Note: the PDK is modified. The flow below ran on ASAP7 with modified .lib files, in which the cells' delays, pin capacitances and power were randomly rescaled. The results are therefore not those of the original ASAP7. The other PDK files (.lef, .gds, wire RC) are unchanged.

===== src/rtl/snake_position_updater.sv =====
// snake_position_updater: per-tick snake game step engine.
// Shifts the tail buffer, moves the head with wrap, checks self-collision, grows on apple.
module snake_position_updater #(
    parameter int GRID_WIDTH  = 40,
    parameter int GRID_HEIGHT = 30,
    parameter int MAX_TAILS   = 32,
    parameter int POS_W       = 12,
    parameter int CNT_W       = 6
) (
    input  logic             clk,
    input  logic             reset,
    input  logic             tick,
    input  logic [1:0]       direction,
    input  logic [POS_W-1:0] apple_pos,
    input  logic [CNT_W-1:0] value_addr,
    output logic [POS_W-1:0] cur_tail_pos,
    output logic [POS_W-1:0] snake_head_pos,
    output logic [CNT_W-1:0] num_tails,
    output logic             calculation_finished,
    output logic             apple_eaten,
    output logic             game_over,
    output logic             busy
);

    localparam int XW = $clog2(GRID_WIDTH);
    localparam int YW = $clog2(GRID_HEIGHT);
    localparam int IW = $clog2(MAX_TAILS);

    localparam logic [2:0] S_IDLE  = 3'd0;
    localparam logic [2:0] S_SHIFT = 3'd1;
    localparam logic [2:0] S_MOVE  = 3'd2;
    localparam logic [2:0] S_CHECK = 3'd3;
    localparam logic [2:0] S_DONE  = 3'd4;

    localparam logic [XW-1:0] X_RST = XW'(GRID_WIDTH / 2);
    localparam logic [YW-1:0] Y_RST = YW'(GRID_HEIGHT / 2);
    localparam logic [XW-1:0] X_MAX = XW'(GRID_WIDTH - 1);
    localparam logic [YW-1:0] Y_MAX = YW'(GRID_HEIGHT - 1);
    localparam logic [POS_W-1:0] HEAD_RST =
        POS_W'((GRID_HEIGHT / 2) * GRID_WIDTH + GRID_WIDTH / 2);
    localparam logic [CNT_W-1:0] CNT_MAX  = CNT_W'(MAX_TAILS);
    localparam logic [CNT_W-1:0] IDX_MAX  = CNT_W'(MAX_TAILS - 1);

    logic [2:0]       state_q, state_d;
    logic [1:0]       dir_q, dir_d;
    logic [XW-1:0]    x_q, x_d;
    logic [YW-1:0]    y_q, y_d;
    logic [POS_W-1:0] head_q, head_d;
    logic [CNT_W-1:0] num_q, num_d;
    logic [CNT_W-1:0] cnt_q, cnt_d;
    logic             done_q, done_d;
    logic             eaten_q, eaten_d;
    logic             over_q, over_d;

    logic [POS_W-1:0] tail_q [MAX_TAILS];
    logic             tail_we;
    logic [IW-1:0]    tail_wa;
    logic [POS_W-1:0] tail_wd;

    logic [XW-1:0]    nx;
    logic [YW-1:0]    ny;
    logic [POS_W-1:0] new_pos;
    logic [IW-1:0]    prev_idx;
    logic [POS_W-1:0] chk_tail;
    logic             hit;
    logic             last_k;

    assign snake_head_pos       = head_q;
    assign num_tails            = num_q;
    assign calculation_finished = done_q;
    assign apple_eaten          = eaten_q;
    assign game_over            = over_q;
    assign busy                 = (state_q != S_IDLE);

    assign prev_idx = IW'(cnt_q - 1'b1);
    assign chk_tail = tail_q[cnt_q[IW-1:0]];
    assign hit      = (num_q != '0) && (head_q == chk_tail);
    assign last_k   = (num_q == '0) || (cnt_q == num_q - 1'b1);

    // Tail read port; out-of-range indices read as zero.
    always_comb begin
        cur_tail_pos = '0;
        if (value_addr < CNT_MAX)
            cur_tail_pos = tail_q[value_addr[IW-1:0]];
    end

    // Next head cell one step along the latched direction, wrapping at edges.
    always_comb begin
        nx = x_q;
        ny = y_q;
        case (dir_q)
            2'b00:   ny = (y_q == '0) ? Y_MAX : y_q - 1'b1;
            2'b01:   nx = (x_q == X_MAX) ? '0 : x_q + 1'b1;
            2'b10:   ny = (y_q == Y_MAX) ? '0 : y_q + 1'b1;
            default: nx = (x_q == '0) ? X_MAX : x_q - 1'b1;
        endcase
        new_pos = POS_W'(ny) * POS_W'(GRID_WIDTH) + POS_W'(nx);
    end

    // Step sequencer: IDLE -> SHIFT -> MOVE -> CHECK -> DONE.
    always_comb begin
        state_d = state_q;
        dir_d   = dir_q;
        x_d     = x_q;
        y_d     = y_q;
        head_d  = head_q;
        num_d   = num_q;
        cnt_d   = cnt_q;
        over_d  = over_q;
        done_d  = 1'b0;
        eaten_d = 1'b0;
        tail_we = 1'b0;
        tail_wa = cnt_q[IW-1:0];
        tail_wd = tail_q[prev_idx];
        case (state_q)
            S_IDLE: begin
                if (tick && !over_q) begin
                    state_d = S_SHIFT;
                    if (!((direction == (dir_q ^ 2'b10)) && (num_q != '0)))
                        dir_d = direction;
                    cnt_d = (num_q >= IDX_MAX) ? IDX_MAX : num_q;
                end
            end
            S_SHIFT: begin
                tail_we = 1'b1;
                if (cnt_q == '0) begin
                    tail_wd = head_q;
                    state_d = S_MOVE;
                end else begin
                    cnt_d = cnt_q - 1'b1;
                end
            end
            S_MOVE: begin
                x_d     = nx;
                y_d     = ny;
                head_d  = new_pos;
                cnt_d   = '0;
                state_d = S_CHECK;
            end
            S_CHECK: begin
                if (hit)
                    over_d = 1'b1;
                if (last_k) begin
                    state_d = S_DONE;
                    done_d  = 1'b1;
                    if ((head_q == apple_pos) && !(over_q || hit)) begin
                        eaten_d = 1'b1;
                        if (num_q < CNT_MAX)
                            num_d = num_q + 1'b1;
                    end
                end else begin
                    cnt_d = cnt_q + 1'b1;
                end
            end
            S_DONE: begin
                state_d = S_IDLE;
            end
            default: begin
                state_d = S_IDLE;
            end
        endcase
    end

    // Control and head state registers.
    always_ff @(posedge clk or posedge reset) begin
        if (reset) begin
            state_q <= S_IDLE;
            dir_q   <= 2'b01;
            x_q     <= X_RST;
            y_q     <= Y_RST;
            head_q  <= HEAD_RST;
            num_q   <= '0;
            cnt_q   <= '0;
            done_q  <= 1'b0;
            eaten_q <= 1'b0;
            over_q  <= 1'b0;
        end else begin
            state_q <= state_d;
            dir_q   <= dir_d;
            x_q     <= x_d;
            y_q     <= y_d;
            head_q  <= head_d;
            num_q   <= num_d;
            cnt_q   <= cnt_d;
            done_q  <= done_d;
            eaten_q <= eaten_d;
            over_q  <= over_d;
        end
    end

    // Tail buffer: one entry written per SHIFT cycle.
    always_ff @(posedge clk or posedge reset) begin
        if (reset) begin
            for (int i = 0; i < MAX_TAILS; i++)
                tail_q[i] <= '0;
        end else if (tail_we) begin
            tail_q[tail_wa] <= tail_wd;
        end
    end

endmodule


===== config.mk =====
export PLATFORM = asap7
export DESIGN_NAME = snake_position_updater
export DESIGN_NICKNAME = d
export VERILOG_FILES = /design/src/rtl/snake_position_updater.sv
export SDC_FILE = /design/constraint.sdc
export NUM_CORES = 1
export LEC_CHECK = 0
export ABC_AREA = 1
export BUFFER_PORTS_ARGS = -buffer_cell BUFx2_ASAP7_75t_R
export CORE_MARGIN = 2
export CORE_UTILIZATION = 55
export CORNER = TC
export DETAILED_ROUTE_END_ITERATION = 16
export PLACE_DENSITY = 0.73
export SYNTH_ARGS = -nofsm -noshare
export SYNTH_HDL_FRONTEND = slang
export SYNTH_SLANG_ARGS = --single-unit
export TC_NLDM_LIB_FILES = /design/modified/asap7sc7p5t_AO_RVT_TT_nldm_211120.lib /design/modified/asap7sc7p5t_INVBUF_RVT_TT_nldm_220122.lib /design/modified/asap7sc7p5t_OA_RVT_TT_nldm_211120.lib /design/modified/asap7sc7p5t_SIMPLE_RVT_TT_nldm_211120.lib /design/modified/asap7sc7p5t_SEQ_RVT_TT_nldm_220123.lib

===== constraint.sdc =====
# times in ps, capacitances in fF
create_clock -name clk -period 8820 [get_ports clk]
set_input_delay 882 -clock clk [delete_from_list [all_inputs] [get_ports clk]]
set_output_delay 882 -clock clk [all_outputs]
set_load 5 [all_outputs]

===== asap7_excerpts/config.mk =====
# From asap7/config.mk (excerpt)
# The design's config.mk overrides what is set with ?=.
export DONT_USE_CELLS          = *x1p*_ASAP7* *xp*_ASAP7*
export DONT_USE_CELLS          += SDF* ICG*
export IO_PLACER_H             ?= M4
export IO_PLACER_V             ?= M5
export PLACE_DENSITY ?= 0.60
export MIN_ROUTING_LAYER       ?= M2
export MIN_CLK_ROUTING_LAYER   ?= M4
export MAX_ROUTING_LAYER       ?= M7

===== asap7_excerpts/tech.lef =====
# From asap7/lef/asap7_tech_1x_201209.lef (excerpt)
LAYER M2
  TYPE ROUTING ;
  DIRECTION HORIZONTAL ;
  WIDTH 0.018 ;
  PITCH 0.045 0.036 ;
END M2
LAYER M3
  TYPE ROUTING ;
  DIRECTION VERTICAL ;
  PITCH 0.036 ;
  WIDTH 0.018 ;
END M3
LAYER M4
  TYPE ROUTING ;
  DIRECTION HORIZONTAL ;
  PITCH 0.048 ;
  WIDTH 0.024 ;
END M4
LAYER M5
  TYPE ROUTING ;
  DIRECTION VERTICAL ;
  PITCH 0.048 ;
  WIDTH 0.024 ;
END M5
LAYER M6
  TYPE ROUTING ;
  DIRECTION HORIZONTAL ;
  PITCH 0.064 ;
  WIDTH 0.032 ;
END M6
LAYER M7
  TYPE ROUTING ;
  DIRECTION VERTICAL ;
  PITCH 0.064 ;
  WIDTH 0.032 ;
  TYPE ROUTING ;
  DIRECTION VERTICAL ;
END M7
# From asap7/lef/asap7sc7p5t_28_R_1x_220121a.lef (excerpt)
SITE asap7sc7p5t
  CLASS CORE ;
  SIZE 0.054 BY 0.270 ;
END asap7sc7p5t

===== asap7_excerpts/setRC.tcl =====
# From asap7/setRC.tcl (excerpt)
# kohm/um and fF/um, for estimates until the routed wires are extracted.
set_layer_rc -layer M2 -resistance 4.62311E-02 -capacitance 1.84542E-01
set_layer_rc -layer M3 -resistance 3.63251E-02 -capacitance 1.53955E-01
set_layer_rc -layer M4 -resistance 2.03083E-02 -capacitance 1.89434E-01
set_layer_rc -layer M5 -resistance 1.93005E-02 -capacitance 1.71593E-01
set_layer_rc -layer M6 -resistance 1.18619E-02 -capacitance 1.76146E-01
set_layer_rc -layer M7 -resistance 1.25311E-02 -capacitance 1.47030E-01
set_wire_rc -signal -resistance 3.23151E-02 -capacitance 1.73323E-01
set_wire_rc -clock -resistance 5.13971E-02 -capacitance 1.44549E-01

===== asap7_excerpts/modified/cells.lib =====
/* modified .lib: these are not the original PDK's values */
/* An excerpt, not the whole library; the values are the modified ones that the flow read. It holds,
   for a selection of cell families, the type with the most total area after synthesis of run 1.
   Some cells of the worst setup path after layout of run 1 are included. Delay tables are given for
   some arcs of that path, cut to the rows and columns near its slews and loads. Where several
   tables fit an arc's edges, the slowest sets its delay; tables that set no delay on this path are
   left out. Further tables are examples, with their first few index points only. Units and nominal
   conditions, the same in each file, are given once. Other cells, attributes and tables are
   omitted. */
/* /design/modified/asap7sc7p5t_AO_RVT_TT_nldm_211120.lib (modified) */
library (asap7sc7p5t_AO_RVT_TT_nldm_211120) {
  delay_model : table_lookup;
  capacitive_load_unit (1,ff);
  leakage_power_unit : "1pW";
  time_unit : "1ps";
  voltage_unit : "1V";
  nom_voltage : 0.7;
  lu_table_template (delay_template_7x7_x1) {
    variable_1 : input_net_transition;
    variable_2 : total_output_net_capacitance;
  }
  power_lut_template (power_template_7x7_x1) {
    variable_1 : input_transition_time;
    variable_2 : total_output_net_capacitance;
  }
  cell (AO21x1_ASAP7_75t_R) {
    area : 0.08748;
    pin (Y) {
      direction : output;
      function : "(A1 * A2) + (B)";
      max_capacitance : 46.08;
      timing () {
        related_pin : "A1";
        timing_sense : positive_unate;
        timing_type : combinational;
        cell_fall (delay_template_7x7_x1) {
          index_1 ("10, 20, 40");
          index_2 ("0.72, 1.44");
          values ( \
            "18.6283, 21.305", \
            "21.496, 24.1623", \
            "26.3292, 29.0864" \
          );
        }
      }
    }
    pin (A1) {
      direction : input;
      capacitance : 0.594947;
      rise_capacitance : 0.594947;
      fall_capacitance : 0.585803;
    }
    pin (A2) {
      direction : input;
      capacitance : 0.609921;
      rise_capacitance : 0.609921;
      fall_capacitance : 0.609483;
    }
    pin (B) {
      direction : input;
      capacitance : 0.610689;
      rise_capacitance : 0.604026;
      fall_capacitance : 0.610689;
    }
  }
  cell (AOI21x1_ASAP7_75t_R) {
    area : 0.11664;
    leakage_power () {
      value : 96.4888;
    }
    pin (Y) {
      direction : output;
      function : "(!A1 * !B) + (!A2 * !B)";
      max_capacitance : 23.04;
      internal_power () {
        related_pin : "B";
        when : "(!A1 * !A2)";
        rise_power (power_template_7x7_x1) {
          index_1 ("5, 10");
          index_2 ("0.36, 0.72, 1.44");
          values ( \
            "0.324681, 0.329733, 0.335898", \
            "0.317327, 0.323611, 0.329295" \
          );
        }
      }
    }
    pin (A1) {
      direction : input;
      capacitance : 1.1904;
      rise_capacitance : 1.17575;
      fall_capacitance : 1.1904;
    }
    pin (A2) {
      direction : input;
      capacitance : 1.03072;
      rise_capacitance : 1.03072;
      fall_capacitance : 1.02984;
    }
    pin (B) {
      direction : input;
      capacitance : 1.21378;
      rise_capacitance : 1.21378;
      fall_capacitance : 1.21167;
    }
  }
}
/* /design/modified/asap7sc7p5t_INVBUF_RVT_TT_nldm_220122.lib (modified) */
library (asap7sc7p5t_INVBUF_RVT_TT_nldm_211120) {
  lu_table_template (delay_template_7x7_x1) {
    variable_1 : input_net_transition;
    variable_2 : total_output_net_capacitance;
  }
  cell (BUFx2_ASAP7_75t_R) {
    area : 0.0729;
    leakage_power () {
      value : 102.319;
    }
    pin (Y) {
      direction : output;
      function : "A";
      max_capacitance : 92.16;
      timing () {
        related_pin : "A";
        timing_sense : positive_unate;
        timing_type : combinational;
        cell_fall (delay_template_7x7_x1) {
          index_1 ("10, 20, 40");
          index_2 ("2.88, 5.76");
          values ( \
            "22.2957, 27.3486", \
            "25.7463, 30.7349", \
            "32.0847, 37.1575" \
          );
        }
      }
    }
    pin (A) {
      direction : input;
      capacitance : 0.737305;
      rise_capacitance : 0.737305;
      fall_capacitance : 0.737237;
    }
  }
  cell (INVx1_ASAP7_75t_R) {
    area : 0.04374;
    leakage_power () {
      value : 65.4833;
    }
    pin (Y) {
      direction : output;
      function : "!A";
      max_capacitance : 46.08;
    }
    pin (A) {
      direction : input;
      capacitance : 0.768711;
      rise_capacitance : 0.768711;
      fall_capacitance : 0.768362;
    }
  }
  cell (INVx4_ASAP7_75t_R) {
    area : 0.08748;
    pin (Y) {
      direction : output;
      function : "!A";
      max_capacitance : 184.32;
      timing () {
        related_pin : "A";
        timing_sense : negative_unate;
        timing_type : combinational;
        cell_rise (delay_template_7x7_x1) {
          index_1 ("80, 160");
          index_2 ("23.04, 46.08, 92.16");
          values ( \
            "85.4118, 122.937, 195.478", \
            "117.314, 167.456, 243.898" \
          );
        }
      }
    }
    pin (A) {
      direction : input;
      capacitance : 2.8972;
      rise_capacitance : 2.89676;
      fall_capacitance : 2.8972;
    }
  }
}
/* /design/modified/asap7sc7p5t_OA_RVT_TT_nldm_211120.lib (modified) */
library (asap7sc7p5t_OA_RVT_TT_nldm_211120) {
  lu_table_template (delay_template_7x7_x1) {
    variable_1 : input_net_transition;
    variable_2 : total_output_net_capacitance;
  }
  cell (OA21x2_ASAP7_75t_R) {
    area : 0.10206;
    leakage_power () {
      value : 234.725;
    }
    pin (Y) {
      direction : output;
      function : "(A1 * B) + (A2 * B)";
      max_capacitance : 92.16;
    }
    pin (A1) {
      direction : input;
      capacitance : 0.52695;
      rise_capacitance : 0.519788;
      fall_capacitance : 0.52695;
    }
    pin (A2) {
      direction : input;
      capacitance : 0.555646;
      rise_capacitance : 0.554728;
      fall_capacitance : 0.555646;
    }
    pin (B) {
      direction : input;
      capacitance : 0.544021;
      rise_capacitance : 0.544021;
      fall_capacitance : 0.536855;
    }
  }
  cell (OAI21x1_ASAP7_75t_R) {
    area : 0.11664;
    pin (Y) {
      direction : output;
      function : "(!A1 * !A2) + (!B)";
      max_capacitance : 46.08;
      timing () {
        related_pin : "B";
        timing_sense : negative_unate;
        timing_type : combinational;
        when : "(!A1 * A2)";
        cell_fall (delay_template_7x7_x1) {
          index_1 ("20, 40");
          index_2 ("0.72, 1.44");
          values ( \
            "16.6401, 20.1084", \
            "21.4112, 26.0543" \
          );
        }
      }
    }
    pin (A1) {
      direction : input;
      capacitance : 1.05678;
      rise_capacitance : 1.05678;
      fall_capacitance : 1.0422;
    }
    pin (A2) {
      direction : input;
      capacitance : 0.904872;
      rise_capacitance : 0.904872;
      fall_capacitance : 0.904801;
    }
    pin (B) {
      direction : input;
      capacitance : 1.18816;
      rise_capacitance : 1.18612;
      fall_capacitance : 1.18816;
    }
  }
}
/* /design/modified/asap7sc7p5t_SIMPLE_RVT_TT_nldm_211120.lib (modified) */
library (asap7sc7p5t_SIMPLE_RVT_TT_nldm_211120) {
  lu_table_template (delay_template_7x7_x1) {
    variable_1 : input_net_transition;
    variable_2 : total_output_net_capacitance;
  }
  power_lut_template (power_template_7x7_x1) {
    variable_1 : input_transition_time;
    variable_2 : total_output_net_capacitance;
  }
  cell (AND3x1_ASAP7_75t_R) {
    area : 0.08748;
    leakage_power () {
      value : 133.003;
    }
    pin (Y) {
      direction : output;
      function : "(A * B * C)";
      max_capacitance : 46.08;
      timing () {
        related_pin : "B";
        timing_sense : positive_unate;
        timing_type : combinational;
        cell_fall (delay_template_7x7_x1) {
          index_1 ("10, 20, 40");
          index_2 ("0.72, 1.44");
          values ( \
            "16.0329, 18.6536", \
            "19.3631, 21.9897", \
            "24.3694, 27.0925" \
          );
        }
      }
    }
    pin (A) {
      direction : input;
      capacitance : 0.701808;
      rise_capacitance : 0.701031;
      fall_capacitance : 0.701808;
    }
    pin (B) {
      direction : input;
      capacitance : 0.658088;
      rise_capacitance : 0.658088;
      fall_capacitance : 0.64391;
    }
    pin (C) {
      direction : input;
      capacitance : 0.657225;
      rise_capacitance : 0.657225;
      fall_capacitance : 0.64174;
    }
  }
  cell (FAx1_ASAP7_75t_R) {
    area : 0.20412;
    leakage_power () {
      value : 214.311;
    }
    pin (CON) {
      direction : output;
      function : "(!A * !B) + (!A * !CI) + (!B * !CI)";
      max_capacitance : 46.08;
      timing () {
        related_pin : "A";
        timing_sense : negative_unate;
        timing_type : combinational;
        cell_rise (delay_template_7x7_x1) {
          index_1 ("5, 10, 20");
          index_2 ("0.72, 1.44, 2.88");
          values ( \
            "21.9551, 28.3955, 41.206", \
            "23.7839, 30.2858, 43.0806", \
            "27.0563, 33.55, 46.3958" \
          );
        }
      }
    }
    pin (SN) {
      direction : output;
      function : "(A * B * !CI) + (A * !B * CI) + (!A * B * CI) + (!A * !B * !CI)";
      max_capacitance : 46.08;
    }
    pin (A) {
      direction : input;
      capacitance : 2.24716;
      rise_capacitance : 2.24265;
      fall_capacitance : 2.24716;
    }
    pin (B) {
      direction : input;
      capacitance : 2.45595;
      rise_capacitance : 2.45491;
      fall_capacitance : 2.45595;
    }
    pin (CI) {
      direction : input;
      capacitance : 1.83819;
      rise_capacitance : 1.83553;
      fall_capacitance : 1.83819;
    }
  }
  cell (NAND2x1_ASAP7_75t_R) {
    area : 0.08748;
    leakage_power () {
      value : 69.339;
    }
    pin (Y) {
      direction : output;
      function : "(!A) + (!B)";
      max_capacitance : 46.08;
      timing () {
        related_pin : "A";
        timing_sense : negative_unate;
        timing_type : combinational;
        cell_rise (delay_template_7x7_x1) {
          index_1 ("5, 10, 20");
          index_2 ("0.72, 1.44");
          values ( \
            "10.0658, 12.9411", \
            "11.7297, 14.6994", \
            "15.2782, 18.1919" \
          );
        }
      }
    }
    pin (A) {
      direction : input;
      capacitance : 1.19812;
      rise_capacitance : 1.19812;
      fall_capacitance : 1.1543;
    }
    pin (B) {
      direction : input;
      capacitance : 1.1983;
      rise_capacitance : 1.1965;
      fall_capacitance : 1.1983;
    }
  }
  cell (NOR2x1_ASAP7_75t_R) {
    area : 0.08748;
    leakage_power () {
      value : 91.9103;
    }
    pin (Y) {
      direction : output;
      function : "(!A * !B)";
      max_capacitance : 46.08;
      timing () {
        related_pin : "A";
        timing_sense : negative_unate;
        timing_type : combinational;
        cell_rise (delay_template_7x7_x1) {
          index_1 ("5, 10, 20");
          index_2 ("0.72, 1.44");
          values ( \
            "10.5406, 13.727", \
            "12.2483, 15.4599", \
            "14.9596, 18.5332" \
          );
        }
      }
      internal_power () {
        related_pin : "B";
        rise_power (power_template_7x7_x1) {
          index_1 ("5, 10");
          index_2 ("0.72, 1.44, 2.88");
          values ( \
            "0.294224, 0.299991, 0.304134", \
            "0.284896, 0.293769, 0.29623" \
          );
        }
      }
    }
    pin (A) {
      direction : input;
      capacitance : 1.0314;
      rise_capacitance : 0.992655;
      fall_capacitance : 1.0314;
    }
    pin (B) {
      direction : input;
      capacitance : 1.0477;
      rise_capacitance : 1.0477;
      fall_capacitance : 1.04515;
    }
  }
  cell (OR3x1_ASAP7_75t_R) {
    area : 0.08748;
    leakage_power () {
      value : 69.1505;
    }
    pin (Y) {
      direction : output;
      function : "(A) + (B) + (C)";
      max_capacitance : 46.08;
      timing () {
        related_pin : "A";
        timing_sense : positive_unate;
        timing_type : combinational;
        cell_fall (delay_template_7x7_x1) {
          index_1 ("10, 20");
          index_2 ("1.44, 2.88");
          values ( \
            "46.1796, 55.1795", \
            "50.5292, 59.5182" \
          );
        }
      }
    }
    pin (A) {
      direction : input;
      capacitance : 0.798537;
      rise_capacitance : 0.798537;
      fall_capacitance : 0.795706;
    }
    pin (B) {
      direction : input;
      capacitance : 0.746634;
      rise_capacitance : 0.731353;
      fall_capacitance : 0.746634;
    }
    pin (C) {
      direction : input;
      capacitance : 0.74702;
      rise_capacitance : 0.730314;
      fall_capacitance : 0.74702;
    }
  }
  cell (TIEHIx1_ASAP7_75t_R) {
    area : 0.04374;
    leakage_power () {
      value : 0.780381;
    }
    pin (H) {
      direction : output;
      function : "1";
    }
  }
  cell (XOR2x2_ASAP7_75t_R) {
    area : 0.16038;
    leakage_power () {
      value : 208.187;
    }
    pin (Y) {
      direction : output;
      function : "(A * !B) + (!A * B)";
      max_capacitance : 92.16;
      timing () {
        related_pin : "A";
        timing_sense : positive_unate;
        timing_type : combinational;
        when : "!B";
        cell_rise (delay_template_7x7_x1) {
          index_1 ("5, 10");
          index_2 ("1.44, 2.88");
          values ( \
            "32.9242, 38.508", \
            "34.6483, 40.2283" \
          );
        }
      }
    }
    pin (A) {
      direction : input;
      capacitance : 1.2063;
      rise_capacitance : 1.09928;
      fall_capacitance : 1.2063;
    }
    pin (B) {
      direction : input;
      capacitance : 1.27336;
      rise_capacitance : 1.27336;
      fall_capacitance : 1.26328;
    }
  }
}
/* /design/modified/asap7sc7p5t_SEQ_RVT_TT_nldm_220123.lib (modified) */
library (asap7sc7p5t_SEQ_RVT_TT_nldm_220123) {
  lu_table_template (delay_template_7x7) {
    variable_1 : input_net_transition;
    variable_2 : total_output_net_capacitance;
  }
  power_lut_template (passive_power_template_7x1) {
    variable_1 : input_transition_time;
  }
  cell (DFFASRHQNx1_ASAP7_75t_R) {
    area : 0.37908;
    leakage_power () {
      value : 317.411;
    }
    pin (QN) {
      direction : output;
      function : "IQN";
      max_capacitance : 46.08;
      timing () {
        related_pin : "CLK";
        timing_sense : non_unate;
        timing_type : rising_edge;
        cell_rise (delay_template_7x7) {
          index_1 ("5, 10, 20");
          index_2 ("0.72, 1.44");
          values ( \
            "50.2603, 55.3431", \
            "51.9505, 57.0317", \
            "55.2388, 60.3369" \
          );
        }
      }
    }
    pin (CLK) {
      direction : input;
      capacitance : 0.518447;
      rise_capacitance : 0.518447;
      fall_capacitance : 0.516428;
      internal_power () {
        when : "(!D * !RESETN * !SETN * !QN)";
        rise_power (passive_power_template_7x1) {
          index_1 ("5, 10, 20");
          values ( \
            "0.202931, 0.200722, 0.197013" \
          );
        }
      }
    }
    pin (D) {
      direction : input;
      capacitance : 0.62908;
      rise_capacitance : 0.62908;
      fall_capacitance : 0.625806;
    }
    pin (RESETN) {
      direction : input;
      capacitance : 0.828565;
      rise_capacitance : 0.828565;
      fall_capacitance : 0.825803;
    }
    pin (SETN) {
      direction : input;
      capacitance : 1.20898;
      rise_capacitance : 1.20651;
      fall_capacitance : 1.20898;
    }
    ff (IQN,IQNN) {
      clear : "!SETN";
      clocked_on : "CLK";
      next_state : "!D";
      preset : "!RESETN";
    }
  }
}

Results with the modified .lib:
* Use of the excerpt's cells after synthesis of run 1
Instances and area:
- DFFASRHQNx1 | number 423, area of all instances 160.351 µm²
- AOI21x1 | number 500, area of all instances 58.320 µm²
- NOR2x1 | number 490, area of all instances 42.865 µm²
- AO21x1 | number 429, area of all instances 37.529 µm²
- NAND2x1 | number 359, area of all instances 31.405 µm²
- BUFx2 | number 275, area of all instances 20.048 µm²
- INVx1 | number 446, area of all instances 19.508 µm²
- OA21x2 | number 169, area of all instances 17.248 µm²
- OAI21x1 | number 108, area of all instances 12.597 µm²
- AND3x1 | number 77, area of all instances 6.736 µm²
- OR3x1 | number 45, area of all instances 3.937 µm²
- XOR2x2 | number 18, area of all instances 2.887 µm²
- FAx1 | number 2, area of all instances 0.408 µm²
- INVx4 | number 4, area of all instances 0.350 µm²
- TIEHIx1 | number 1, area of all instances 0.044 µm²
- types not in the excerpt (31) | number 602, area of all instances 78.951 µm²
- all cells | number 3948, area of all instances 493.183 µm²

* Worst setup path after layout of run 1, arc by arc
Loads are pin plus wire capacitance. Wire resistance can move a delay away from a plain table lookup.
Start of the path: kind input -> output, input arrival 882.0 ps
Arcs:
- BUFx5 | arc A -> Y, edges fall -> fall, input wire delay 0.1 ps, slew at the input 0.4 ps, output load 56.26 fF, arc delay 36.7 ps
- INVx4 | arc A -> Y, edges fall -> rise, input wire delay 7.6 ps, slew at the input 95.2 ps, output load 33.66 fF, arc delay 104.9 ps
- BUFx6f | arc A -> Y, edges rise -> rise, input wire delay 12.7 ps, slew at the input 159.6 ps, output load 95.30 fF, arc delay 58.6 ps
- OA21x2 | arc A1 -> Y, edges rise -> rise, input wire delay 106.9 ps, slew at the input 347.4 ps, output load 1.21 fF, arc delay 86.4 ps
- OAI21x1 | arc B -> Y, edges rise -> fall, input wire delay 0.0 ps, slew at the input 26.2 ps, output load 0.76 fF, arc delay 18.4 ps
- AO21x1 | arc A1 -> Y, edges fall -> fall, input wire delay 0.1 ps, slew at the input 38.8 ps, output load 0.83 fF, arc delay 26.4 ps
- AND3x1 | arc B -> Y, edges fall -> fall, input wire delay 0.1 ps, slew at the input 10.9 ps, output load 1.27 fF, arc delay 18.3 ps
- OR3x1 | arc A -> Y, edges fall -> fall, input wire delay 0.2 ps, slew at the input 13.7 ps, output load 2.27 fF, arc delay 52.7 ps
- OA211x2 | arc B -> Y, edges fall -> fall, input wire delay 0.5 ps, slew at the input 35.6 ps, output load 1.56 fF, arc delay 62.1 ps
- BUFx2 | arc A -> Y, edges fall -> fall, input wire delay 0.3 ps, slew at the input 25.0 ps, output load 5.29 fF, arc delay 31.1 ps
At the end point: arrival 1506.8 ps, data required time 7938.0 ps, setup slack 6431.2 ps

Results with the modified .lib:
==> results of run 1 <==
## power by group through the flow
| stage | sequential [W] | clock [W] | combinational (W) |
|---|---|---|---|
| floorplan | 0.0000871 | 0 | 0.000321 |
| global placement | 0.0000901 | 0 | 0.000341 |
| detailed placement | 0.0000902 | 0 | 0.000344 |
| CTS | 0.0000893 | 0.0000416 | 0.000345 |
| global route | 0.0000907 | 0.0000433 | 0.000361 |
| finish | 0.0000895 | 0.0000417 | 0.000351 |
## through the flow
step / hold WS (ps) / setup WS, ps / instances
6_report: 70.6 / 6431 / 4462
5_1_grt: 73.6 / 6428 / 4462
4_1_cts: 72.4 / 6507 / 4462
3_5_place_dp: 72.8 / 6501 / 4422
3_3_place_gp: 70.5 / 6505 / 4421
2_1_floorplan: 65.1 / 5083 / 4370
## flip-flops by register name (all words and copies together) (netlist names)
signal,flops
snake_head_pos,8
num_tails,6
game_over,1
cnt_q,6
apple_eaten,1
calculation_finished,1
x_q,6
state_q,3
dir_q,2
y_q,5
tail_q,384
## worst reg2reg max path, stage by stage (launching register included)
cell and delay (ps):
DFFASRHQNx1 114, BUFx3 97, BUFx6f 96, AND3x4 62, NOR2x2 20, INVx3 74
BUFx3 91, OR3x1 59, AND3x1 29, NOR2x1 19, AOI21x1 29, AOI22x1 51
BUFx3 59, AOI21x1 51
## placed cells by master (no fill, tap or decap), types with 6 or more instances in the layout
cell / instances
AOI22x1: 104
NAND3x1: 21
TIEHIx1: 423
OAI21x1: 108
AND5x1: 9
AO21x1: 429
OA21x2: 169
INVx4: 9
BUFx2: 54
DFFASRHQNx1: 423
BUFx3: 71
OR2x2: 6
BUFx8: 7
AOI21x1: 500
NAND2x1: 359
AO221x1: 65
NOR3x1: 6
OR3x1: 45
INVx2: 22
AOI221x1: 8
XOR2x2: 18
AO22x1: 128
AND2x2: 42
BUFx16f: 21
INVx1: 441
BUFx6f: 7
AOI211x1: 7
OA211x2: 10
NOR2x1: 490
XNOR2x2: 7
AND3x1: 77
NOR2x2: 10
AO32x1: 49
## metal layers
layer	global-route usage, %	part of all wire (%)
M6	0	0.0072
M5	1.80	2.2
M7	0	0.0072
M3	28.7	49
M2	32.3	31
M4	4.81	18
## cell type report
| class | count | area [µm²] | share of cell area, % |
|---|---|---|---|
| Multi-Input combinational cell | 2690 | 281 | 55.0 |
| Tie cell | 424 | 18.5 | 3.64 |
| Inverter | 472 | 21.7 | 4.25 |
| Clock buffer | 29 | 8.03 | 1.57 |
| Clock inverter | 11 | 0.802 | 0.157 |
| Sequential cell | 423 | 160 | 31.4 |
| Timing Repair Buffer | 137 | 12.1 | 2.38 |
| Tap cell | 276 | 8.05 | 1.58 |
## cell families (layout without fill, tap and decap cells)
family | after synthesis | count (layout) | synth area share (%)
and+or+nand+nor | 1082 | 1082 | 20.0
DFF | 423 | 423 | 32.5
AOI/OAI and AO/OA | 1580 | 1580 | 36.0
adders and majority gates | 2 | 2 | 0.0828
other | 2 | 424 | 0.0177
xor gates and xnor gates | 26 | 26 | 0.848
buffers and inverters | 833 | 649 | 10.6
## how the worst max path moves through the flow
stage | start | to | slack (ps)
floorplan | reset | dir_q[0] | 5083
global placement | value_addr[0] | cur_tail_pos[0] | 6505
detailed placement | value_addr[0] | cur_tail_pos[0] | 6501
CTS | value_addr[0] | cur_tail_pos[0] | 6507
global route | value_addr[0] | cur_tail_pos[0] | 6428
finish | value_addr[0] | cur_tail_pos[0] | 6431
==> flow_metrics.tcl, run 1 <==
set metrics [dict create \
    tns_ps 0 \
    grt-ovfl-total 0 \
    worstPathBufferInverterCount 4 \
    hold_viol 0 \
    finalSetupViolations 0 \
    cts_resized 0 \
    critPathMaxStageDelay_ps 105 \
    synth_top_area_share_pct 32.5 \
    cts_tree "built" \
    hold_path_class "flop to flop" \
    clk_latency_ps 107 \
    leakage_nw 309 \
    syn_avg_cell_area_um2 0.125 \
    r2r-start "cnt_q[0]" \
    post-synth-top-area-cell "DFFASRHQNx1" \
    n_antenna_cell 0 \
    yosysMostFrequentCell "AOI21x1" \
    gp_congestion 0.622 \
    port_buffers 55 \
    worst-setup-path-type "input port to primary output" \
    drive_gt1_share_pct 11.6 \
    power.net_switching_w 0.000275 \
    worst-path-max-fanout 104 \
    n_fill_cell 4893 \
    numCtsBuffers 22 \
    syn_to_final_growth_pct 3.43 \
    start_kind "input port" \
    synth_area_leaders "DFFASRHQNx1 33%, AOI21x1 12%, NOR2x1 8.7%, AO21x1 7.6%, NAND2x1 6.4%" \
    power_switching_share_pct 57.1 \
    fin_crit_sh_pct 27.1 \
    clock_path_buffers 3 \
    r2r_slack_ps 7942 \
    critPathSlowestCell "INVx4" \
    sequentialPowerShare_pct 18.6 \
    stdcell_area_um2 510 \
    rows 110 \
    place_area_um2 501 \
    synthFlopType "DFFASRHQNx1" \
    intPower_w 0.000206 \
    start_util_pct 55.6 \
    endpoint_kind "primary output" \
    path_depth 10 \
    syn_area_um2 493 \
    totalWireLength_um 13800 \
    worstRegToRegCells 13 \
    root_buffer "BUFx8" \
    cts_setup_buffers 0 \
    fp.dieH_um 33.9 \
    wl_m2_um 4260 \
    syn_inst 3948 \
    holdPathEnd "snake_head_pos[8]" \
    peakVddDrop_mv 0.599 \
    die_area_mm2 0.00115 \
    first_iter_violations 1002 \
    grt_pass1_wl_um 20000 \
    cts_sinks 423 \
    outcome "finished with violations" \
    m3_length_um 6760 \
    power_w 0.000482 \
    dp_hpwl_um 8950 \
    nets 4195 \
    cp_top_family "buffers and inverters" \
    h-tree-depth 1 \
    seq_area_frac_synth_pct 32.5 \
    post_drt_wl_per_cell_um 3.09 \
    ios 57 \
    vias 38681 \
    grt_setup_unrepaired "false" \
    vias_per_cell 8.67 \
    worstPathRequired_ps 7938 \
    violations "slew limit" \
    clk_pin_slew_ps 20 \
    yosysWarnings 1 \
    hold_depth 1 \
    drc 0 \
    slew_headroom_pct -8.58 \
    synth_seq_cells 423 \
    design.core.area_um2 887 \
    groute.usage.overall_pct 13.9 \
    skew_ps 15.9 \
    min_from "snake_head_pos[8]" \
    final_antenna_net_count 0 \
    r2r_end "tail_q[237]" \
    cts_hold_buf 0 \
    die_width_um 33.9 \
    max_freq_ghz 0.419 \
    path_cells "BUFx5 -> INVx4 -> BUFx6f -> OA21x2 -> OAI21x1 -> AO21x1 -> AND3x1 -> OR3x1 -> OA211x2 -> BUFx2" \
    dr.pass1.iters 6 \
    async_reset_ff_share_pct 100 \
    comb_power_share_pct 72.8 \
    slew_viol_final 129 \
    dr_wl_m4_um 2460 \
    ys_types 46 \
    grt_max_degree 144 \
    arrival_ps 1507 \
    finish.utilization_pct 57.5 \
    p_per_area_mw_per_mm2 945 \
    tightest_slew_ps 347 \
    synthTopCellsByCount "500 x AOI21x1, 490 x NOR2x1, 446 x INVx1" \
    fin_crit_ps 2389 \
    clkPwrFrac_pct 8.6 \
    grt_pass1_vias 32156 \
    maxCapViolations 0 \
]
(Power assumes the default switching activity.)
==> run 2, diff against run 1 <==
--- a/config.mk
+++ b/config.mk
@@ -11,7 +11,7 @@
 export CORE_UTILIZATION = 55
 export CORNER = TC
 export DETAILED_ROUTE_END_ITERATION = 16
-export PLACE_DENSITY = 0.73
+export PLACE_DENSITY = 0.76
 export SYNTH_ARGS = -nofsm -noshare
 export SYNTH_HDL_FRONTEND = slang
 export SYNTH_SLANG_ARGS = --single-unit
==> constraint.sdc (replaced) <==
# times in ps, capacitances in fF
create_clock -name clk -period 1980 [get_ports clk]
set_input_delay 198 -clock clk [delete_from_list [all_inputs] [get_ports clk]]
set_output_delay 198 -clock clk [all_outputs]
set_load 5 [all_outputs]
Results with the modified .lib:
==> flow_metrics.tcl, run 2 (synthesized netlist as in run 1, its figures left out) <==
set metrics [dict create \
    outcome "finished with violations" \
    violations "slew limit" \
    peakVddDrop_mv 2.08 \
    first_iter_violations 961 \
    worst-path-max-fanout 70 \
    totalWireLength_um 13900 \
    grt_pass1_wl_um 20000 \
    final_common_cell "AOI21x1" \
    drive_gt1_share_pct 11.4 \
    power_switching_share_pct 57.5 \
    place_area_um2 501 \
    cts_tree "built" \
    ios 57 \
    gp_congestion 0.609 \
    critPathSlowestCell "INVx4" \
    groute.usage.overall_pct 13.9 \
    slew_headroom_pct -30.4 \
    top_register "tail_q" \
    final_antenna_net_count 0 \
    cts_resized 0 \
    maxCapViolations 0 \
    leakage_nw 307 \
    fp.dieH_um 33.9 \
    worst-setup-path-type "input port to primary output" \
    clk_pin_slew_ps 20 \
    max_freq_ghz 0.887 \
    clkPwrFrac_pct 8.1 \
    dp_hpwl_um 8980 \
    cts_setup_buffers 0 \
    grt_pass1_vias 32294 \
    place_worst_setup_slack_ps 898 \
    drc 0 \
    slew_viol_final 63 \
    r2r-start "cnt_q[1]" \
    hold_path_class "flop to flop" \
    sequentialPowerShare_pct 18.4 \
    start_kind "input port" \
    start_util_pct 55.6 \
    timing.critical_path.mode_cell "BUFx3" \
    holdPathEnd "snake_head_pos[8]" \
    path_depth 11 \
    dp.cells 4418 \
    finish.utilization_pct 57.4 \
    grt_setup_unrepaired "false" \
    cts_sinks 423 \
    worstPathRequired_ps 1782 \
    r2r_slack_ps 1060 \
    setup_slack_ps 853 \
    path_cells "BUFx5 -> INVx4 -> BUFx3 -> BUFx3 -> OA21x2 -> OAI21x1 -> AO21x1 -> AND3x1 -> OR3x1 -> OA211x2 -> BUFx2" \
    cp_top_family "buffers and inverters" \
    power.net_switching_w 0.00123 \
    largest_reg_flops 384 \
    tightest_slew_ps 417 \
    skew_ps 18.4 \
    rows 110 \
    m3_length_um 6700 \
    vias 38850 \
    worstPathBufferInverterCount 5 \
    fin_crit_ps 1127 \
    dr_wl_m4_um 2660 \
    p_per_area_mw_per_mm2 4200 \
    n_antenna_cell 0 \
    fin_crit_sh_pct 56.9 \
    final_cell_mix "500 x AOI21x1, 490 x NOR2x1, 441 x INVx1" \
    worstRegToRegCells 11 \
    grt-ovfl-total 0 \
    cts_hold_buf 0 \
    intPower_w 0.000909 \
    numCtsBuffers 21 \
    hold_viol 0 \
    post_drt_wl_per_cell_um 3.11 \
    syn_to_final_growth_pct 3.14 \
    fin_cells 4454 \
    min_from "snake_head_pos[8]" \
    endpoint_kind "primary output" \
    finalSetupViolations 0 \
    clk_latency_ps 110 \
    tns_ps 0 \
    r2r_end "tail_q[326]" \
    hold_depth 1 \
    root_buffer "BUFx8" \
    die_width_um 33.9 \
    dr.pass1.iters 4 \
    vias_per_cell 8.72 \
    arrival_ps 929 \
    nets 4190 \
    wl_m2_um 4230 \
    design.core.area_um2 887 \
    die_area_mm2 0.00115 \
    stdcell_area_um2 509 \
    critPathMaxStageDelay_ps 122 \
    clock_path_buffers 3 \
    port_buffers 55 \
    grt_max_degree 145 \
    comb_power_share_pct 73.5 \
    h-tree-depth 1 \
    n_fill_cell 4799 \
]
==> run 2: per-stage QoR <==
step,hold slack (ps),total power (W)
3_5_place_dp,74.4,0.00194
5_1_grt,75.3,0.00219
2_1_floorplan,65.1,0.00181
4_1_cts,73.8,0.00211
3_3_place_gp,73.5,0.00192
6_report,74.9,0.00214
==> run 2: area by class of cell <==
class,instances,area [µm²],area share (%)
multi-input cells,2690,281,55.1
flip-flops and latches,423,160,31.5
inverters,472,21.7,4.27
tie cells,424,18.5,3.65
repair buffers,133,11.6,2.28
well taps,276,8.05,1.58
clock buffers,26,6.87,1.35
clock inverters,10,1.01,0.198
==> run 2: how the worst max path moves through the flow <==
stage	startpoint	to
after floorplan	reset	dir_q[0]
after global placement	value_addr[0]	cur_tail_pos[0]
after detailed placement	value_addr[0]	cur_tail_pos[0]
after CTS	value_addr[0]	cur_tail_pos[0]
after global routing	value_addr[0]	cur_tail_pos[0]
final	value_addr[0]	cur_tail_pos[0]
==> run 2: power groups by stage <==
stage	Clock, W	Sequential (W)	Combinational, W
finish	0.000173	0.000394	0.00157
global route	0.000179	0.000400	0.00161
CTS	0.000172	0.000394	0.00154
detailed placement	0	0.000398	0.00154
global placement	0	0.000398	0.00153
floorplan	0	0.000384	0.00143
==> run 2: layer usage <==
layer	track usage, %	vias up	part of all wire (%)
M7	0	-	0
M3	28.4	3928	48
M4	5.29	265	19
M5	1.59	8	1.9
M6	0	0	0.058
M1	-	13288	-
M2	32.6	21361	30
==> run 3, diff against run 2 <==
--- a/config.mk
+++ b/config.mk
@@ -5,13 +5,13 @@
 export SDC_FILE = /design/constraint.sdc
 export NUM_CORES = 1
 export LEC_CHECK = 0
-export ABC_AREA = 1
+export ABC_AREA = 0
 export BUFFER_PORTS_ARGS = -buffer_cell BUFx2_ASAP7_75t_R
 export CORE_MARGIN = 2
 export CORE_UTILIZATION = 55
 export CORNER = TC
 export DETAILED_ROUTE_END_ITERATION = 16
-export PLACE_DENSITY = 0.76
+export PLACE_DENSITY = 0.73
 export SYNTH_ARGS = -nofsm -noshare
 export SYNTH_HDL_FRONTEND = slang
 export SYNTH_SLANG_ARGS = --single-unit
==> constraint.sdc (replaced) <==
# times in ps, capacitances in fF
create_clock -name clk -period 1070 [get_ports clk]
set_input_delay 107 -clock clk [delete_from_list [all_inputs] [get_ports clk]]
set_output_delay 107 -clock clk [all_outputs]
set_load 5 [all_outputs]
Results with the modified .lib:
==> flow_metrics.tcl, run 3 <==
set metrics [dict create \
    outcome "finished, final reports clean" \
    groute.usage.overall_pct 14.8 \
    worstPathRequired_ps 1147 \
    cts_setup_buffers 0 \
    clock_path_buffers 3 \
    worstRegToRegCells 8 \
    synth_area_leaders "DFFASRHQNx1 35%, NAND2x1 15%, OA21x2 11%, OA211x2 10%, AO21x1 5.8%" \
    ios 57 \
    syn_avg_cell_area_um2 0.125 \
    clk_latency_ps 106 \
    synth_top_area_share_pct 34.8 \
    path_depth 8 \
    fp.dieH_um 33.0 \
    top_register "tail_q" \
    totalWireLength_um 14000 \
    synthTopCellsByCount "782 x NAND2x1, 491 x OA21x2, 423 x DFFASRHQNx1" \
    yosysWarnings 1 \
    start_kind "flop" \
    start_util_pct 55.8 \
    grt_pass1_wl_um 19700 \
    first_iter_violations 1486 \
    max_freq_ghz 1.18 \
    syn_area_um2 461 \
    final_cell_mix "782 x NAND2x1, 491 x OA21x2, 423 x DFFASRHQNx1, 423 x TIEHIx1, 415 x OA211x2" \
    skew_ps 15.7 \
    p_per_area_mw_per_mm2 8290 \
    rows 106 \
    worst-path-max-fanout 48 \
    final_common_cell "NAND2x1" \
    die_width_um 33.0 \
    synthFlopType "DFFASRHQNx1" \
    maxCapViolations 0 \
    post_drt_wl_per_cell_um 3.32 \
    post-synth-top-area-cell "DFFASRHQNx1" \
    path_cells "INVx8 -> OA211x2 -> OR5x1 -> OA21x2 -> OR4x1 -> OR5x1 -> OA21x2 -> XNOR2x1" \
    async_reset_ff_share_pct 100 \
    ys_types 47 \
    hold_viol 0 \
    design.core.area_um2 827 \
    drive_gt1_share_pct 30.6 \
    fin_crit_sh_pct 78.9 \
    synth_seq_cells 423 \
    slew_viol_final 0 \
    root_buffer "BUFx8" \
    syn_inst 3696 \
    finalSetupViolations 0 \
    n_antenna_cell 0 \
    grt_pass1_vias 31003 \
    cts_hold_buf 0 \
    cp_top_family "simple AND/OR/NAND/NOR gates" \
    hold_slack_ps 33.2 \
    grt_setup_unrepaired "false" \
    worstPathBufferInverterCount 1 \
    yosysMostFrequentCell "NAND2x1" \
    peakVddDrop_mv 4.68 \
    tns_ps 0 \
    port_buffers 55 \
    numCtsBuffers 21 \
    dr.pass1.iters 5 \
    die_area_mm2 0.00109 \
    syn_to_final_growth_pct 4.51 \
    hold_path_class "input port to async pin" \
    power_w 0.00400 \
    cts_tree "built" \
    slew_headroom_pct 11.1 \
    cts_sinks 423 \
    leakage_nw 334 \
    critPathMaxStageDelay_ps 141 \
    seq_area_frac_synth_pct 34.8 \
    grt-ovfl-total 0 \
    arrival_ps 921 \
    vias_per_cell 9.12 \
    vias 38386 \
    nets 3955 \
    worst-setup-path-type "flop to flop" \
    endpoint_kind "flop" \
    dp_hpwl_um 9060 \
    tightest_slew_ps 284 \
    cts_resized 0 \
    final_antenna_net_count 0 \
    drc 0 \
    gp_congestion 0.628 \
    critPathSlowestCell "DFFASRHQNx1" \
    largest_reg_flops 384 \
    fin_crit_ps 845 \
    grt_max_degree 112 \
    clk_pin_slew_ps 30 \
    h-tree-depth 1 \
]
## run 3: final timing paths
check / startpoint / slack, ps / endpoint
setup reg to reg: cnt_q[1] / 225 / num_tails[4]
max in group asynchronous: reset / 770 / snake_head_pos[6]
hold reg to reg: x_q[5] / 68 / x_q[5]
min in group clk: direction[1] / 36 / dir_q[1]
setup / recovery: cnt_q[1] / 225 / num_tails[4]
hold / removal: reset / 33 / tail_q[347]
## run 3: area by class of cell
class | instances | area [µm²]
fillers | 4701 | 345
tie cells | 424 | 18.5
well taps | 266 | 7.76
multi-input cells | 2653 | 262
clock buffers | 25 | 7.04
repair buffers | 140 | 12.9
inverters | 267 | 12.2
clock inverters | 12 | 1.09
flip-flops and latches | 423 | 160
## run 3: kinds of logic after synthesis
kind of cell / count (synthesis) / share of synthesized area, %
AO/OA/AOI/OAI: 1335 / 30.7
AND/OR/NAND/NOR: 1274 / 24.6
adder cells (fa/ha/maj): 4 / 0.145
buffers and inverters: 618 / 8.38
XOR/XNOR: 40 / 1.40
other: 2 / 0.0190
flip-flops: 423 / 34.8
## run 3: where the power goes
group          switching (W)  internal (W)  leakage [nW]
Sequential          0.000335      0.000627          83.0
Clock               0.000193      0.000133          9.52
Combinational        0.00157       0.00114           241
## run 3: per-stage QoR
stage,utilization [%],worst slack [ps],area [µm²],cells
finish,58.3,225,482,4210
global route,58.3,210,482,4210
CTS,58.3,245,482,4209
detailed placement,57.3,256,474,4172
global placement,57.3,264,474,4172
floorplan,-,2.75,480,4118
## run 3: routing by layer
| layer | track usage, % | vias to the layer above | wire length [µm] |
|---|---|---|---|
| M3 | 29.7 | 3999 | 6660 |
| M4 | 5.78 | 315 | 2640 |
| M5 | 2.12 | 22 | 336 |
| M1 | - | 12915 | - |
| M7 | 0 | - | 0 |
| M6 | 0.124 | 2 | 25 |
| M2 | 34.5 | 21133 | 4300 |
